**src/rtl/fb_ctrl_pkg.sv**
```systemverilog
// rtl/fb_ctrl_pkg.sv - shared types and default sizes for the framebuffer write arbiter
package fb_ctrl_pkg;

    localparam int FB_ADDR_W = 9;
    localparam int FB_DATA_W = 24;

    typedef enum logic {
        ST_IDLE  = 1'b0,
        ST_CLEAR = 1'b1
    } fb_state_t;

    typedef enum logic {
        REQ_A = 1'b0,
        REQ_B = 1'b1
    } req_id_t;

endpackage

```
**src/rtl/rr_arbiter2.sv**
```systemverilog
// rtl/rr_arbiter2.sv - two-way write arbiter, round-robin by default
// FB_ARB_FIXED_PRIORITY_EN: requester A always wins ties and no last pointer is kept
module rr_arbiter2
    import fb_ctrl_pkg::*;
(
    input  logic       clock,
    input  logic       reset,
    input  logic       enable,
    input  logic [1:0] valid,
    output logic [1:0] grant
);

`ifdef FB_ARB_FIXED_PRIORITY_EN

    always_comb begin
        grant        = 2'b00;
        grant[REQ_A] = enable && valid[REQ_A];
        grant[REQ_B] = enable && valid[REQ_B] && !valid[REQ_A];
    end

`else

    req_id_t last;
    logic    tie;

    assign tie = valid[REQ_A] && valid[REQ_B];

    always_comb begin
        grant        = 2'b00;
        grant[REQ_A] = enable && valid[REQ_A] && (!valid[REQ_B] || last == REQ_B);
        grant[REQ_B] = enable && valid[REQ_B] && (!valid[REQ_A] || last == REQ_A);
    end

    // The pointer only moves when a tie was actually resolved.
    always_ff @(posedge clock) begin
        if (reset) begin
            last <= REQ_B;
        end else if (enable && tie) begin
            last <= (last == REQ_B) ? REQ_A : REQ_B;
        end
    end

`endif

endmodule

```
**src/rtl/framebuffer_write_arbiter.sv**
```systemverilog
// rtl/framebuffer_write_arbiter.sv - shares the pixel memory write port between two requesters and a clear engine
module framebuffer_write_arbiter
    import fb_ctrl_pkg::*;
#(
    parameter int A = FB_ADDR_W,
    parameter int S = FB_DATA_W
) (
    input  logic         clock,
    input  logic         reset,
    input  logic         clear_req,
    input  logic [S-1:0] clear_color,
    output logic         clear_busy,
    input  logic         a_valid,
    output logic         a_ready,
    input  logic [A-1:0] a_address,
    input  logic [S-1:0] a_data,
    input  logic         b_valid,
    output logic         b_ready,
    input  logic [A-1:0] b_address,
    input  logic [S-1:0] b_data,
    output logic [A-1:0] mem_address,
    output logic [S-1:0] mem_data,
    output logic         mem_wren
);

    localparam logic [A-1:0] CNT_LAST = {A{1'b1}};

    fb_state_t    state;
    fb_state_t    state_next;
    logic [A-1:0] counter;
    logic [S-1:0] color;
    logic         arb_enable;
    logic [1:0]   grant;

    assign arb_enable = (state == ST_IDLE) && !clear_req;

    rr_arbiter2 u_arb (
        .clock  (clock),
        .reset  (reset),
        .enable (arb_enable),
        .valid  ({b_valid, a_valid}),
        .grant  (grant)
    );

    assign a_ready = grant[REQ_A];
    assign b_ready = grant[REQ_B];

    always_ff @(posedge clock) begin
        if (reset) begin
            state <= ST_IDLE;
        end else begin
            state <= state_next;
        end
    end

    always_comb begin
        state_next = state;
        case (state)
            ST_IDLE:  if (clear_req) state_next = ST_CLEAR;
            ST_CLEAR: if (counter == CNT_LAST) state_next = ST_IDLE;
            default:  state_next = ST_IDLE;
        endcase
    end

    // Address 0 is written straight from the accepting cycle, so counter holds the next address
    // and the 2^A writes line up exactly with clear_busy.
    always_ff @(posedge clock) begin
        if (reset) begin
            mem_wren    <= 1'b0;
            mem_address <= '0;
            mem_data    <= '0;
            clear_busy  <= 1'b0;
            counter     <= '0;
            color       <= '0;
        end else begin
            mem_wren <= 1'b0;
            case (state)
                ST_IDLE: begin
                    clear_busy <= 1'b0;
                    if (clear_req) begin
                        clear_busy  <= 1'b1;
                        color       <= clear_color;
                        counter     <= A'(1);
                        mem_wren    <= 1'b1;
                        mem_address <= '0;
                        mem_data    <= clear_color;
                    end else if (a_valid && a_ready) begin
                        mem_wren    <= 1'b1;
                        mem_address <= a_address;
                        mem_data    <= a_data;
                    end else if (b_valid && b_ready) begin
                        mem_wren    <= 1'b1;
                        mem_address <= b_address;
                        mem_data    <= b_data;
                    end
                end
                ST_CLEAR: begin
                    clear_busy  <= 1'b1;
                    mem_wren    <= 1'b1;
                    mem_address <= counter;
                    mem_data    <= color;
                    counter     <= counter + 1'b1;
                end
                default: clear_busy <= 1'b0;
            endcase
        end
    end

endmodule

```
**config.mk**
```make
export PLATFORM = asap7
export DESIGN_NAME = framebuffer_write_arbiter
export DESIGN_NICKNAME = d
export VERILOG_FILES = /design/src/rtl/fb_ctrl_pkg.sv /design/src/rtl/rr_arbiter2.sv /design/src/rtl/framebuffer_write_arbiter.sv
export SDC_FILE = /design/constraint.sdc
export NUM_CORES = 1
export LEC_CHECK = 0
export BUFFER_PORTS_ARGS = -buffer_cell BUFx2_ASAP7_75t_R
export CAP_MARGIN = 10
export CORE_MARGIN = 1
export CORE_UTILIZATION = 40
export CORNER = BC
export CTS_CLUSTER_SIZE = 30
export DETAILED_ROUTE_END_ITERATION = 10
export PLACE_DENSITY = 0.71
export SLEW_MARGIN = 20
export SYNTH_ARGS = -nofsm -noshare
export SYNTH_HDL_FRONTEND = slang
export SYNTH_SLANG_ARGS = --single-unit
```
**constraint.sdc**
```tcl
# times in ps, capacitances in fF
create_clock -name clock -period 175 [get_ports clock]
set_input_delay 26.25 -clock clock [delete_from_list [all_inputs] [get_ports clock]]
set_output_delay 26.25 -clock clock [all_outputs]
set_load 2 [all_outputs]
```
After elaboration in Yosys (flattened, before gate mapping)
Index checks and enable logic that the tools add are counted.
{"block": "totals", "regBits": 70, "mem_count": 0, "mem_bits_rw": 0, "rom_bits": 0, "out_inout_bits": 37, "latch_bits": 0}
{"block": "op_classes", "n_eq_ne": 3, "shift": 0, "reduce_logical": 15, "div": 0, "addsub": 1, "magnitude_cmp": 0, "muxes": 19, "multipliers": 0, "bitwise": 2}
{"cell": "24-bit two-way mux", "n": 3}
{"cell": "24-bit case mux with 2 select lines", "n": 1}
{"cell": "9-bit two-way mux", "n": 4}
{"cell": "9-bit case mux with 2 select lines", "n": 2}
{"cell": "9-bit by 1-bit adder with 9-bit output (second input constant)", "n": 1}
{"cell": "9-bit equality test (second input constant)", "n": 1}
{"cell": "1-bit logical AND", "n": 9}
{"cell": "1-bit two-way mux", "n": 6}
{"cell": "1-bit case mux with 2 select lines", "n": 3}
{"cell": "4-bit by 2-bit inequality test with 1-bit output (second input constant)", "n": 1}
{"cell": "1-bit logical NOT", "n": 3}
{"cell": "1-bit logical OR", "n": 2}
{"cell": "2-bit inequality test (second input constant)", "n": 1}
{"cell": "1-bit NOT", "n": 2}
{"cell": "2-bit AND reduction", "n": 1}

Logic depth before layout (Yosys ltp)
Gate-level depths: netlist of the first run.
{"block": "logic_depth", "word_depth": 9, "mapped_depth": 7, "depth_no_buf": 4}

Cells and area by module
Synthesis of the first run repeated with hierarchy kept, for this count alone.
{"block": "hier_totals", "hier_cells": 453, "area_unflattened_um2": 56.935}
{"module": "framebuffer_write_arbiter", "area_each_um2": 55.958, "n_inst": 1, "cells_per_inst": 445}
{"module": "rr_arbiter2", "area_each_um2": 0.977, "n_inst": 1, "cells_per_inst": 8}

Least setup slack after synthesis of the first run
Ideal clock, no wire load.
{"block": "synth_path", "path_type": "register to register", "from": "register state", "to": "register counter[8]", "arrival_time_ps": 149.9, "synth_period_minus_slack_ps": 165.2, "setup_ps": 15.3, "slack_ps": 9.8, "path_stages_with_launch": 7, "path_cell_list": "DFFHQNx1 > BUFx6f > OR4x1 > BUFx6f > OR3x1 > OR3x1 > OAI21x1"}
{"block": "synth_via", "elab_chain_cells": 2}
{"element": "from (decl)", "line_no": "framebuffer_write_arbiter.sv:28", "text": "fb_state_t state;"}
{"element": "from (signal assigned)", "line_no": "framebuffer_write_arbiter.sv:52", "text": "state <= state_next;"}
{"element": "1-bit NOT (no source line)"}
{"element": "9-bit case mux with 2 select lines or 2-bit inequality test (tied branches)"}
{"element": "to (signal assigned)", "line_no": "framebuffer_write_arbiter.sv:102", "text": "counter <= counter + 1'b1;"}
{"element": "to (decl)", "line_no": "framebuffer_write_arbiter.sv:30", "text": "logic [A-1:0] counter;"}
Parallel ways exist; a longest one is shown, timed or not.
A chain may end at the register's enable or synchronous reset.

Final worst setup path of the first run
{"block": "layout_path", "from": "register state", "to": "output b_ready"}
{"block": "layout_via", "elab_chain_cells": 4}
{"element": "1-bit NOT (no source line)"}
{"element": "1-bit logical AND", "line_no": "framebuffer_write_arbiter.sv:35", "text": "assign arb_enable = (state == ST_IDLE) && !clear_req;"}
{"element": "1-bit logical AND (2 in series)", "line_no": "rr_arbiter2.sv:31", "text": "grant[REQ_B] = enable && valid[REQ_B] && (!valid[REQ_A] || last == REQ_A);"}
{"element": "to (decl)", "line_no": "framebuffer_write_arbiter.sv:18", "text": "output logic b_ready,"}
Every way passes these cells.

==> impl_summary.md, run 1 <==
Timing
The hold violation total from the final report is 0. The headroom to the max-slew limit is 0.608. The final max-slew violation count is 0. For the pin with the worst max-slew slack, the measured transition is 125 ps.

Counting I/O delays and the setup requirement, the final critical path takes between 150 and 200 ps. Setup violations remaining at the end of the flow were counted as 2. Setup repair after global routing could not meet its margin everywhere. Of the available clock period, the critical path in the final layout requires 1.02. Timing would allow up to 5580 MHz. The worst setup slack after layout is -4.22 ps. On the final layout, the worst clock skew is slightly above 3 ps.

Detailed routing
After detailed routing, the average wire length per cell comes to roughly 2.1 um. The detailed-routed wire length on M4 is 128 um. The remaining design rule violation count is 0. The first-pass iteration count of the detailed router is 4. Using the TritonRoute via totals, the vias-per-cell ratio works out to slightly below 7. Once detail routing completed, the nets flagged for antenna violations numbered 0. Wires add up to 1480 um. The detailed router put a total of around 550 um of wire on M2.

The via total after detailed routing is 4974. In the detailed route, the total length drawn on M3 is 691 um. The detailed router finished its first iteration with 159 violations.

Worst setup path
STA classifies the critical path startpoint as a flip-flop. The critical path's largest stage delay is 45 ps. For the worst setup path, the data arrival time is 153 ps.

The cell with the largest stage delay on the worst path is DFFHQNx2_ASAP7_75t_R. The highest net fanout along the worst path is 4. The sum of buffers and inverters on the critical path is 1.

The category of the most critical setup path is flip-flop to output pin. Grouping stages by cell kind, the critical path spends the most delay in flip-flops. STA classifies the critical path endpoint as an output pin. The data required time at the worst endpoint is 149 ps. Traced cell by cell, the critical path runs through AND2x4 > OA211x2 > BUFx3.

Die
The I/O pin count is 132. The effective utilization at floorplan is 0.404. After floorplanning, the core was sized to cover approximately 150 sq um. The horizontal extent of the die is approximately 14 um.

The vertical die dimension is 14.2 um. The floorplan step defined a die boundary enclosing roughly 200 sq um. The initialized floorplan defines 45 standard-cell rows.

Cells and area
From synthesis to final layout, the design area changed by 27.3%. The sequential cell area in the final layout is 20.4 sq um. The library cells used most frequently in the layout, excluding fill and tap cells, are BUFx2_ASAP7_75t_R (152), DFFHQNx1_ASAP7_75t_R (69), AND3x1_ASAP7_75t_R (68), OA21x2_ASAP7_75t_R (58), NAND2x1_ASAP7_75t_R (51). The layout net count is 720. Of the cells placed in the final design, the portion with a size suffix greater than 1 is 0.537. Summing all multi-input logic gate instances after layout gives roughly 34 sq um. Leaving out fill and tap cells, the most frequent cell in the layout is BUFx2_ASAP7_75t_R. Counting the fill cells in the layout gives between 700 and 800. 0 antenna diodes ended up in the layout.

CTS
TritonCTS built the clock tree. The number of clock sinks is 70. The longest clock path from root to sink contains 2 buffers. The library cell used as clock root buffer is BUFx4_ASAP7_75t_R. The clock transition time at the flip-flop clock pins of the worst setup and hold paths is 18 ps. The clock network latency to the later pin of the worst-skew pair is 47 ps.

The maximum level of the CTS H-tree is 3. The number of CTS-inserted buffers is 9.

Synth
The post-synthesis sequential area ratio is 0.341. Synthesis produced 467 cells. The top flip-flop cell by instance count after synthesis is DFFHQNx1_ASAP7_75t_R. The register bit count reported by yosys is 70. In the synthesized netlist the async set-or-reset flop fraction comes to 0.

The number of warning messages in the yosys log is 1. The number of nets produced by synthesis is 562. The average instance in the mapped netlist occupies 0.128 sq um.

The number of distinct library cell variants in the gate-level netlist after synthesis is 28. The synthesized netlist occupies a cell area of between 50 and 60 sq um.

Status
The run finished, with violations left. The final reports fail on setup timing.

Placement
The HPWL after detailed placement is 1040 um. Before CTS, the worst setup slack after placement is approximately 7.2 ps. The weighted congestion reported at the end of routability-driven placement is 0.581. During placement, the flow inserted port buffers numbering ~130.

Power
The post-layout total power is 1.59 mW. The leakage component of the power is 46.4 nW. The maximum VDD drop is 0.00561 V.

For this design the ratio of total power to cell area is 20900 nW/um^2.

Global route
The maximum number of pins on one net before global-route repair is 65. After global routing the overflow that remains totals 0. The number of global-route vias before repair came to 4844. The global-route total usage across every layer is 0.0899. The first global-routing pass estimated 2280 um of wire.

Run
Across the run, the number of max-cap violations was 0.

Hold path
The type of the most critical hold path is input pin to flip-flop.
[logic make-up after synthesis]
| group | Yosys count | synth area share |
|---|---|---|
| compound gates | 162 | 0.344 |
| xor+xnor | 1 | 0.00268 |
| flops | 70 | 0.341 |
| buf+inv | 90 | 0.0942 |
| simple gates | 144 | 0.218 |
[worst reg2reg max path, stage delays in order, from the launching register on]
cell                  delay, ps
DFFHQNx2_ASAP7_75t_R         45
AND2x4_ASAP7_75t_R           19
BUFx3_ASAP7_75t_R            15
BUFx3_ASAP7_75t_R            14
BUFx6f_ASAP7_75t_R           17
AND3x1_ASAP7_75t_R           33
OA31x2_ASAP7_75t_R           20
[final timing paths]
path | cells past startpoint | to | slack, ps | startpoint
worst max-delay path | 3 | b_ready | -4 | state
worst min-delay path | 3 | counter[2] | 2 | reset
worst max register to register | 6 | mem_data[13] | 5 | state
worst min register to register | 1 | state | 48 | counter[8]
[state kept, by name (all words and copies together), names as in the netlist]
name,flops
color,24
counter,9
mem_data,24
clear_busy,1
mem_address,9
state,1
u_arb.last,1
mem_wren,1
[cell usage after synthesis, types with 4 or more instances]
cell type,count,share of area
DFFHQNx1_ASAP7_75t_R,70,0.34
OR3x1_ASAP7_75t_R,6,0.0088
OA31x2_ASAP7_75t_R,33,0.12
BUFx6f_ASAP7_75t_R,5,0.012
AOI21x1_ASAP7_75t_R,5,0.0097
AND3x1_ASAP7_75t_R,68,0.099
OA21x2_ASAP7_75t_R,58,0.099
OAI21x1_ASAP7_75t_R,7,0.014
AND2x2_ASAP7_75t_R,4,0.0058
AO21x1_ASAP7_75t_R,29,0.042
NAND2x1_ASAP7_75t_R,51,0.074
BUFx2_ASAP7_75t_R,36,0.044
NOR2x1_ASAP7_75t_R,4,0.0058
OA211x2_ASAP7_75t_R,27,0.053
INVx1_ASAP7_75t_R,45,0.033
[repair_timing]
action | CTS | global route
setup buffers | 8 | 0
gates resized for setup | 7 | 0
setup endpoints to repair | 2 | 2
hold buffers | 22 | 0
endpoints found under the hold margin | 22 | 0
gates cloned | 2 | 0
pin swaps | 3 | 0
[stage by stage]
stage                     instances  TNS, ps  hold WS (ps)  area [sq um]  utilization
after floorplan                 467        0          37.3          59.9            -
after global routing            720    -13.4         0.638          76.3        0.514
after global placement          672        0          45.0          71.6        0.483
final                           720    -5.50          2.34          76.3        0.514
after CTS                       720    -6.18          1.45          76.3        0.514
after detailed placement        672        0          44.8          71.6        0.483
[per-layer routing]
layer,GRT usage,share of wire,vias to the layer above
M7,0,0,-
M3,0.177,0.47,293
M6,0,0,0
M5,0.0441,0.074,0
M1,-,-,1942
M4,0.0226,0.086,112
M2,0.196,0.37,2627
[final cells by class]
class	count	share of cell area
multi-input cells	307	0.445
clock buffers	15	0.0243
flip-flops and latches	70	0.268
clock inverters	1	0.000956
well taps	90	0.0344
inverters	47	0.0273
repair buffers	190	0.201
[power breakdown]
group          internal (mW)  switching, mW  leakage [nW]
clock network          0.257          0.220          1.54
registers              0.658         0.0225          11.3
logic                  0.236          0.198          33.5
(Power assumes the default switching activity.)
==> run 2: changes to the inputs <==
--- a/config.mk
+++ b/config.mk
@@ -10,10 +10,12 @@
 export CORE_MARGIN = 1
 export CORE_UTILIZATION = 40
 export CORNER = BC
-export CTS_CLUSTER_SIZE = 30
+export CTS_CLUSTER_SIZE = 10
 export DETAILED_ROUTE_END_ITERATION = 10
-export PLACE_DENSITY = 0.71
+export PLACE_DENSITY = 0.74
 export SLEW_MARGIN = 20
 export SYNTH_ARGS = -nofsm -noshare
 export SYNTH_HDL_FRONTEND = slang
+export SYNTH_HIERARCHICAL = 1
+export SYNTH_MINIMUM_KEEP_SIZE = 0
 export SYNTH_SLANG_ARGS = --single-unit
==> constraint.sdc (replaced) <==
# times in ps, capacitances in fF
create_clock -name clock -period 160 [get_ports clock]
set_input_delay 24 -clock clock [delete_from_list [all_inputs] [get_ports clock]]
set_output_delay 24 -clock clock [all_outputs]
set_load 2 [all_outputs]
==> run 2 against run 1 <==
Register-to-register slack got worse by 59 ps; critical path depth is 5 higher; setup slack lost 50 ps; clock skew decreased by 0.70 ps; the flow still finishes with violations (setup timing); sequential cell count is the same; first-iteration DRC count is 2.5% lower.
==> impl_summary.md, run 2 <==
Die
The full die area was 194 sq um (was 203 sq um). The area of the placeable core is 138 sq um (was 148 sq um). The I/O pin count was 132 (unchanged). The number of core rows is 43 (was 45).

The horizontal extent of the die is 13.9 um (was 14.2 um). The effective utilization at floorplan is 0.413 (was 0.404). The vertical die dimension is 13.9 um (was 14.2 um).

Worst setup path
The category of cells accounting for the largest share of critical-path delay is compound AO/OA/AOI/OAI gates (was flip-flops). The category of the most critical setup path is flip-flop to flip-flop (was flip-flop to output pin). The sum of buffers and inverters on the critical path is 2 (was 1). The highest net fanout along the worst path came to 9 (was 4). The element type at the critical path start is a flip-flop (unchanged). CP Cell Sequence: NAND2x2 > INVx2 > OA211x2 > AO22x2 > OR3x2 > BUFx4f > OA211x2 > AOI221x1 (was AND2x4 > OA211x2 > BUFx3). The kind of capture point of the worst setup path is a flip-flop (was output pin). The critical path's largest stage delay was 48 ps (was 45 ps). The cell repeated most along the worst path is OA211x2_ASAP7_75t_R. The data required time at the worst endpoint came to 193 ps (was 149 ps).

The data arrival time of the critical path was 248 ps (was 153 ps). The cell with the largest stage delay on the worst path is DFFHQNx2_ASAP7_75t_R (unchanged).

Power
The leakage component of the power is 45.4 nW (was 46.4 nW). The post-layout total power is 1.84 mW (was 1.59 mW). The maximum VDD drop was 0.00934 V (was 0.00561 V). The power per standard cell area is 24300 nW/um^2 (was 20900 nW/um^2).

CTS
The number of clock sinks is 70 (unchanged). The TritonCTS clock tree is done (unchanged). The library cell used as clock root buffer is BUFx4_ASAP7_75t_R (unchanged).

The clock transition time at the flip-flop clock pins of the worst setup and hold paths is 19 ps (was 18 ps). The maximum clock path buffer count came to 2 (unchanged). The number of CTS-inserted buffers is 9 (unchanged).

The clock network latency to the later pin of the worst-skew pair was 46 ps (was 47 ps). The maximum level of the CTS H-tree was 3 (unchanged).

Status
Result of the run: complete, but fails checks (unchanged). Failing checks: setup timing (unchanged).

Synth
The post-synthesis sequential area ratio is 0.359 (was 0.341). The async set or reset register ratio after synthesis is 0 (unchanged). Leading cell types by count after synthesis: DFFHQNx1_ASAP7_75t_R (70), AO21x1_ASAP7_75t_R (55), INVx1_ASAP7_75t_R (54) (was DFFHQNx1_ASAP7_75t_R (70), AND3x1_ASAP7_75t_R (68), OA21x2_ASAP7_75t_R (58)).

The average cell area after synthesis is 0.126 sq um (was 0.128 sq um). The number of warning messages in the yosys log is 33 (was 1). Cell types occupying the most area after synthesis: DFFHQNx1_ASAP7_75t_R (36%), AOI221x1_ASAP7_75t_R (9.0%), AO21x1_ASAP7_75t_R (8.5%) (was DFFHQNx1_ASAP7_75t_R (34%), OA31x2_ASAP7_75t_R (12%), AND3x1_ASAP7_75t_R (9.9%)).

The count of mapped cells out of synthesis was 453 (was 467). The mapped cell area is 56.9 sq um (was 59.9 sq um). The top flip-flop cell by instance count after synthesis is DFFHQNx1_ASAP7_75t_R (unchanged).

The fraction of synthesized cell area taken by the top area cell type is 0.359 (was 0.341). The number of nets produced by synthesis came to 548 (was 562). The dominant cell type by area after synthesis was DFFHQNx1_ASAP7_75t_R (unchanged). The number of distinct library cell variants in the gate-level netlist after synthesis is 28 (unchanged). The most common cell in the netlist is DFFHQNx1_ASAP7_75t_R (unchanged). The register bit count reported by yosys came to 70 (unchanged).

Placement
The weighted congestion reported at the end of routability-driven placement is 0.582 (was 0.581). The worst setup slack before clock tree synthesis is -49.4 ps (was 7.25 ps). The cell area reported after detailed placement is 71.4 sq um (was 71.6 sq um). The count of input and output buffers is 131 (unchanged). The HPWL after detailed placement is 1040 um (about the same).

Global route
The wire length of the first global-routing pass is 2230 um (was 2280 um). The global-route total usage across every layer is 0.0890 (was 0.0899). The maximum number of pins on one net before global-route repair is 35 (was 65).

The residual overflow from global routing came to 0 (unchanged). The number of global-route vias before repair is 4790 (was 4844).

Timing
The hold violation total from the final report is 0 (unchanged). Setup repair after global routing missed its margin: yes (unchanged). The worst hold margin came to 3.48 ps (was 2.34 ps). The final worst clock skew came to 2.34 ps (was 3.04 ps).

The slew at the pin closest to its max-slew limit is 78.8 ps (was 125 ps). Timing would allow up to ~4700 MHz. The headroom to the max-slew limit was 0.754 (was 0.608).

Of the available clock period, the critical path in the final layout requires 1.34. The count of endpoints failing setup in the final report is 58 (was 2). The final max-slew violation count was 0 (unchanged). The worst setup slack after layout was -54.3 ps (was -4.22 ps). The smallest clock period supported by the final layout is computed as 214 ps.

Cells and area
The final instance area is 75.8 sq um (was 76.3 sq um). The most common cell after layout, fill and taps aside is BUFx2_ASAP7_75t_R (unchanged). The fraction of layout cells with a size suffix above 1 is 0.451 (was 0.537). The layout net count came to 717 (was 720). Highest-count cells in the layout ignoring fill and taps: BUFx2_ASAP7_75t_R (137), DFFHQNx1_ASAP7_75t_R (69), AO21x1_ASAP7_75t_R (55), INVx1_ASAP7_75t_R (51), NAND2x1_ASAP7_75t_R (50) (was BUFx2_ASAP7_75t_R (152), DFFHQNx1_ASAP7_75t_R (69), AND3x1_ASAP7_75t_R (68), OA21x2_ASAP7_75t_R (58), NAND2x1_ASAP7_75t_R (51)). Registers with the most flip-flops: color (24), mem_data (24) (unchanged). The number of antenna diodes is 0 (unchanged).

The area added between synthesis and finish is 33.1% (was 27.3%).

Hold path
The type of the most critical hold path is input pin to flip-flop (unchanged).

Detailed routing
The first-pass iteration count of the detailed router was 4 (unchanged). The initial detailed-routing violation count is 155 (was 159). The post-detailed-route count of antenna-violating nets is 0 (unchanged). The routed length per instance is 2.00 um (was 2.06 um). The via total after detailed routing was 4900 (was 4974). The average via count per standard cell is 6.87 (was 6.91). The remaining design rule violation count is 0 (unchanged). The total wirelength of the detailed-routed design is 1430 um (was 1480 um).

Run
The number of maximum-capacitance violations is 0 (unchanged).
## run 2: cell types whose count changed in the layout (fill, tap and decap cells not counted), moves of 7 or more
cell	change
OA21x2_ASAP7_75t_R	-41
OA31x2_ASAP7_75t_R	-33
AND3x1_ASAP7_75t_R	-32
AO21x1_ASAP7_75t_R	+26
AOI221x1_ASAP7_75t_R	+25
AOI21x1_ASAP7_75t_R	+21
BUFx3_ASAP7_75t_R	+19
BUFx2_ASAP7_75t_R	-15
AO22x1_ASAP7_75t_R	+7
## run 2: final timing paths
path | depth (start not counted) | to | slack (ps) | from
max | 8 | mem_data[12] | -54 | state
min reg2reg | 1 | mem_address[1] | 40 | mem_address[1]
max reg2reg | 8 | mem_data[12] | -54 | state
min | 4 | color[8] | 3 | clear_color[8]
## run 2: tightest hold or removal path, stage by stage
cell and delay [ps]:
BUFx2_ASAP7_75t_R 11, NAND2x1_ASAP7_75t_R 9, BUFx3_ASAP7_75t_R 13, AOI21x1_ASAP7_75t_R 6
## run 2: routing by layer
| metal | global-route usage | routed length, um |
|---|---|---|
| M4 | 0.0213 | 130 |
| M6 | 0 | 0 |
| M5 | 0.0377 | 82 |
| M7 | 0 | 0 |
| M2 | 0.197 | 547 |
| M3 | 0.178 | 666 |
## run 2: layout make-up
| cell class | count | area, sq um |
|---|---|---|
| Multi-Input combinational cell | 288 | 31.3 |
| Timing Repair Buffer | 199 | 16.7 |
| Clock inverter | 2 | 0.146 |
| Fill cell | 663 | 62.1 |
| Clock buffer | 14 | 2.38 |
| Sequential cell | 70 | 20.4 |
| Tap cell | 86 | 2.51 |
| Inverter | 54 | 2.41 |
## run 2: kinds of logic after synthesis
family / after synthesis / share of synthesized area
flip-flops: 70 / 0.359
XOR/XNOR: 3 / 0.00871
AND/OR/NAND/NOR: 120 / 0.186
AO/OA/AOI/OAI: 165 / 0.350
buffers and inverters: 95 / 0.0971
## run 2: where the power goes
part	internal, mW	switching (mW)	total [mW]
combinational	0.231	0.215	0.446
clock	0.405	0.246	0.651
sequential	0.716	0.0290	0.745
total	1.35	0.490	1.84
## run 2: through the flow
stage / instances / setup TNS (ps) / util
detailed placement: 684 / -2029 / 0.518
finish: 713 / -1994 / 0.550
floorplan: 453 / -2724 / -
CTS: 712 / -1867 / 0.549
global placement: 684 / -1908 / 0.518
global route: 713 / -2311 / 0.550
## run 2: repair_timing
action	CTS	global route
hold buffers	4	1
setup buffers	5	0
cloned	3	1
gates resized for setup	20	3
setup endpoints to repair	67	61
endpoints found under the hold margin	4	2
pin swaps	5	3
==> run 3: changes to the inputs <==
--- a/config.mk
+++ b/config.mk
@@ -12,7 +12,7 @@
 export CORNER = BC
 export CTS_CLUSTER_SIZE = 10
 export DETAILED_ROUTE_END_ITERATION = 10
-export PLACE_DENSITY = 0.74
+export PLACE_DENSITY = 0.71
 export SLEW_MARGIN = 20
 export SYNTH_ARGS = -nofsm -noshare
 export SYNTH_HDL_FRONTEND = slang
==> constraint.sdc (replaced) <==
# times in ps, capacitances in fF
create_clock -name clock -period 207 [get_ports clock]
set_input_delay 31.05 -clock clock [delete_from_list [all_inputs] [get_ports clock]]
set_output_delay 31.05 -clock clock [all_outputs]
set_load 2 [all_outputs]
==> run 3 against run 2 <==
Clock skew is 0.53 ps higher; total power is 25% lower; critical endpoint is now mem_data[22]; combinational power is 25% lower; critical path type unchanged; largest power group unchanged; the flow still finishes with violations (setup timing); final cell count is 1.7% lower; sequential share of layout area is 0.41 points higher; core utilization is 0.82 points lower.
==> impl_summary.md, run 3 (same netlist as run 2, synthesis figures left out) <==
Status
Result of the run: complete, but fails checks (unchanged). Failing checks: setup timing (unchanged).

CTS
The clock transition time at the flip-flop clock pins of the worst setup and hold paths is 17 ps (was 19 ps). The quantity of hold-fixing buffers added after cts is 0 (was 4). The clock network latency to the later pin of the worst-skew pair came to 47 ps (was 46 ps). The maximum level of the CTS H-tree is 3 (unchanged). The library cell used as clock root buffer was BUFx4_ASAP7_75t_R (unchanged). The maximum clock path buffer count is 2 (unchanged). The number of CTS-inserted buffers is 9 (unchanged). The TritonCTS clock tree was done (unchanged). The number of clock sinks is 70 (unchanged).

Detailed routing
The initial detailed-routing violation count was 158 (was 155). The post-detailed-route count of antenna-violating nets is 0 (unchanged). The total wirelength of the detailed-routed design was 1450 um (was 1430 um).

The average via count per standard cell is 6.96 (was 6.87). The routed length per instance is 2.06 um (was 2.00 um). The remaining design rule violation count is 0 (unchanged).

The first-pass iteration count of the detailed router is 4 (unchanged). The via total after detailed routing was 4882 (was 4900).

Die
The full die area is 194 sq um (unchanged). The number of core rows came to 43 (unchanged). The effective utilization at floorplan was 0.413 (unchanged). The horizontal extent of the die is 13.9 um (unchanged). The I/O pin count is 132 (unchanged).

The area of the placeable core is 138 sq um (unchanged). The vertical die dimension was 13.9 um (unchanged).

Global route
The global-route total usage across every layer is 0.0898 (was 0.0890). The maximum number of pins on one net before global-route repair is 39 (was 35). The residual overflow from global routing is 0 (unchanged). The global-route M3 utilization is 0.178 (about the same). The most used routing layer in global routing is M2 (unchanged).

The wire length of the first global-routing pass is 2240 um (was 2230 um). The number of global-route vias before repair is 4696 (was 4790). The global-route M4 utilization was 0.0230 (was 0.0213). The M2 track demand over resource was 0.195 (was 0.197).

Power
The power per standard cell area is 18600 nW/um^2 (was 24300 nW/um^2). The maximum VDD drop came to 0.00509 V (was 0.00934 V). The post-layout total power is 1.39 mW (was 1.84 mW). The leakage component of the power is 44.3 nW (was 45.4 nW).

Timing
The worst setup slack after layout is -12.7 ps (was -54.3 ps). The slew at the pin closest to its max-slew limit is 75.6 ps (was 78.8 ps). The final worst clock skew came to 2.87 ps (was 2.34 ps). The final max-slew violation count is 0 (unchanged).

Setup repair after global routing missed its margin: yes (unchanged). The hold violation total from the final report came to 0 (unchanged). The headroom to the max-slew limit was 0.764 (was 0.754).

The share of the clock period used by the worst path is 1.06 (was 1.34). The count of endpoints failing setup in the final report is 32 (was 58). The minimum period implied by the final worst setup slack is 220 ps (was 214 ps). The final setup TNS is -326 ps (was -1994 ps). The highest achievable clock rate is 4550 MHz (was 4670 MHz).

Placement
The weighted congestion reported at the end of routability-driven placement is 0.587 (was 0.582). The count of input and output buffers is 131 (unchanged). The HPWL after detailed placement is 1060 um (was 1040 um). The worst setup slack before clock tree synthesis is -9.63 ps (was -49.4 ps).

Worst setup path
The highest net fanout along the worst path was 11 (was 9). The data arrival time of the critical path was 253 ps (was 248 ps). The kind of capture point of the worst setup path was a flip-flop (unchanged). The data required time at the worst endpoint was 240 ps (was 193 ps).

The element type at the critical path start is a flip-flop (unchanged). The category of the most critical setup path is flip-flop to flip-flop (unchanged).

Cells and area
The number of fill cells in the layout came to 688 (was 663). The most common cell after layout, fill and taps aside was BUFx2_ASAP7_75t_R (unchanged). Highest-count cells in the layout ignoring fill and taps: BUFx2_ASAP7_75t_R (131), DFFHQNx1_ASAP7_75t_R (69), AO21x1_ASAP7_75t_R (55), INVx1_ASAP7_75t_R (52), NAND2x1_ASAP7_75t_R (50) (was BUFx2_ASAP7_75t_R (137), DFFHQNx1_ASAP7_75t_R (69), AO21x1_ASAP7_75t_R (55), INVx1_ASAP7_75t_R (51), NAND2x1_ASAP7_75t_R (50)). The fraction of layout cells with a size suffix above 1 is 0.439 (was 0.451). Registers with the most flip-flops: color (24), mem_data (24) (unchanged).

The area added between synthesis and finish is 31.1% (was 33.1%). The number of antenna diodes is 0 (unchanged). The layout net count is 706 (was 717).

Run
The number of maximum-capacitance violations is 0 (unchanged).

Hold path
The type of the most critical hold path is input pin to flip-flop (unchanged).
run 3: power by group:
part	total, mW	internal [mW]	leakage [nW]	switching, mW
Clock	0.476	0.293	2.04	0.183
Combinational	0.336	0.173	30.9	0.164
Sequential	0.578	0.554	11.3	0.0237
Total	1.39	1.02	44.3	0.370
run 3: final cells by class:
class                   instances  area [sq um]  area share
multi-input cells             288          31.3       0.419
flip-flops and latches         70          20.4       0.274
repair buffers                188          15.7       0.211
well taps                      86          2.51      0.0336
inverters                      54          2.41      0.0322
clock buffers                  15          2.33      0.0312
run 3: final timing paths:
path | from | end | slack, ps | cells after the start
setup / recovery | state | mem_data[22] | -13 | 8
hold reg to reg | mem_address[1] | mem_address[1] | 41 | 1
hold / removal | clear_color[18] | color[18] | 0.8 | 3
setup reg to reg | state | mem_data[22] | -13 | 8
run 3: layer usage:
| layer | vias to the layer above | routed length, um |
|---|---|---|
| M1 | 1900 | - |
| M2 | 2573 | 537 |
| M3 | 324 | 674 |
| M4 | 85 | 136 |
| M5 | 0 | 96 |
| M6 | 0 | 0 |
| M7 | - | 0 |
run 3: per-stage QoR:
stage,util,hold slack (ps),std cells,area [sq um]
global route,0.541,0.401,701,74.7
global placement,0.515,39.7,678,71.1
detailed placement,0.515,40.5,678,71.1
CTS,0.539,0.680,699,74.3
finish,0.541,0.830,701,74.7
floorplan,-,36.3,453,57.3
run 3: critical path, cell delays in order, from the launching register on:
cell,delay [ps]
DFFHQNx2_ASAP7_75t_R,48
NAND2x2_ASAP7_75t_R,14
INVx2_ASAP7_75t_R,7
OA211x2_ASAP7_75t_R,27
AO22x2_ASAP7_75t_R,21
OR3x2_ASAP7_75t_R,29
BUFx6f_ASAP7_75t_R,19
OA211x2_ASAP7_75t_R,27
AOI221x1_ASAP7_75t_R,11
run 3: repair_timing:
action	in CTS	in global routing
cloned	2	1
setup buffers	4	1
endpoints found under the setup margin	26	36
hold endpoints to repair	0	0
resized for setup	11	6
pin swaps	6	2
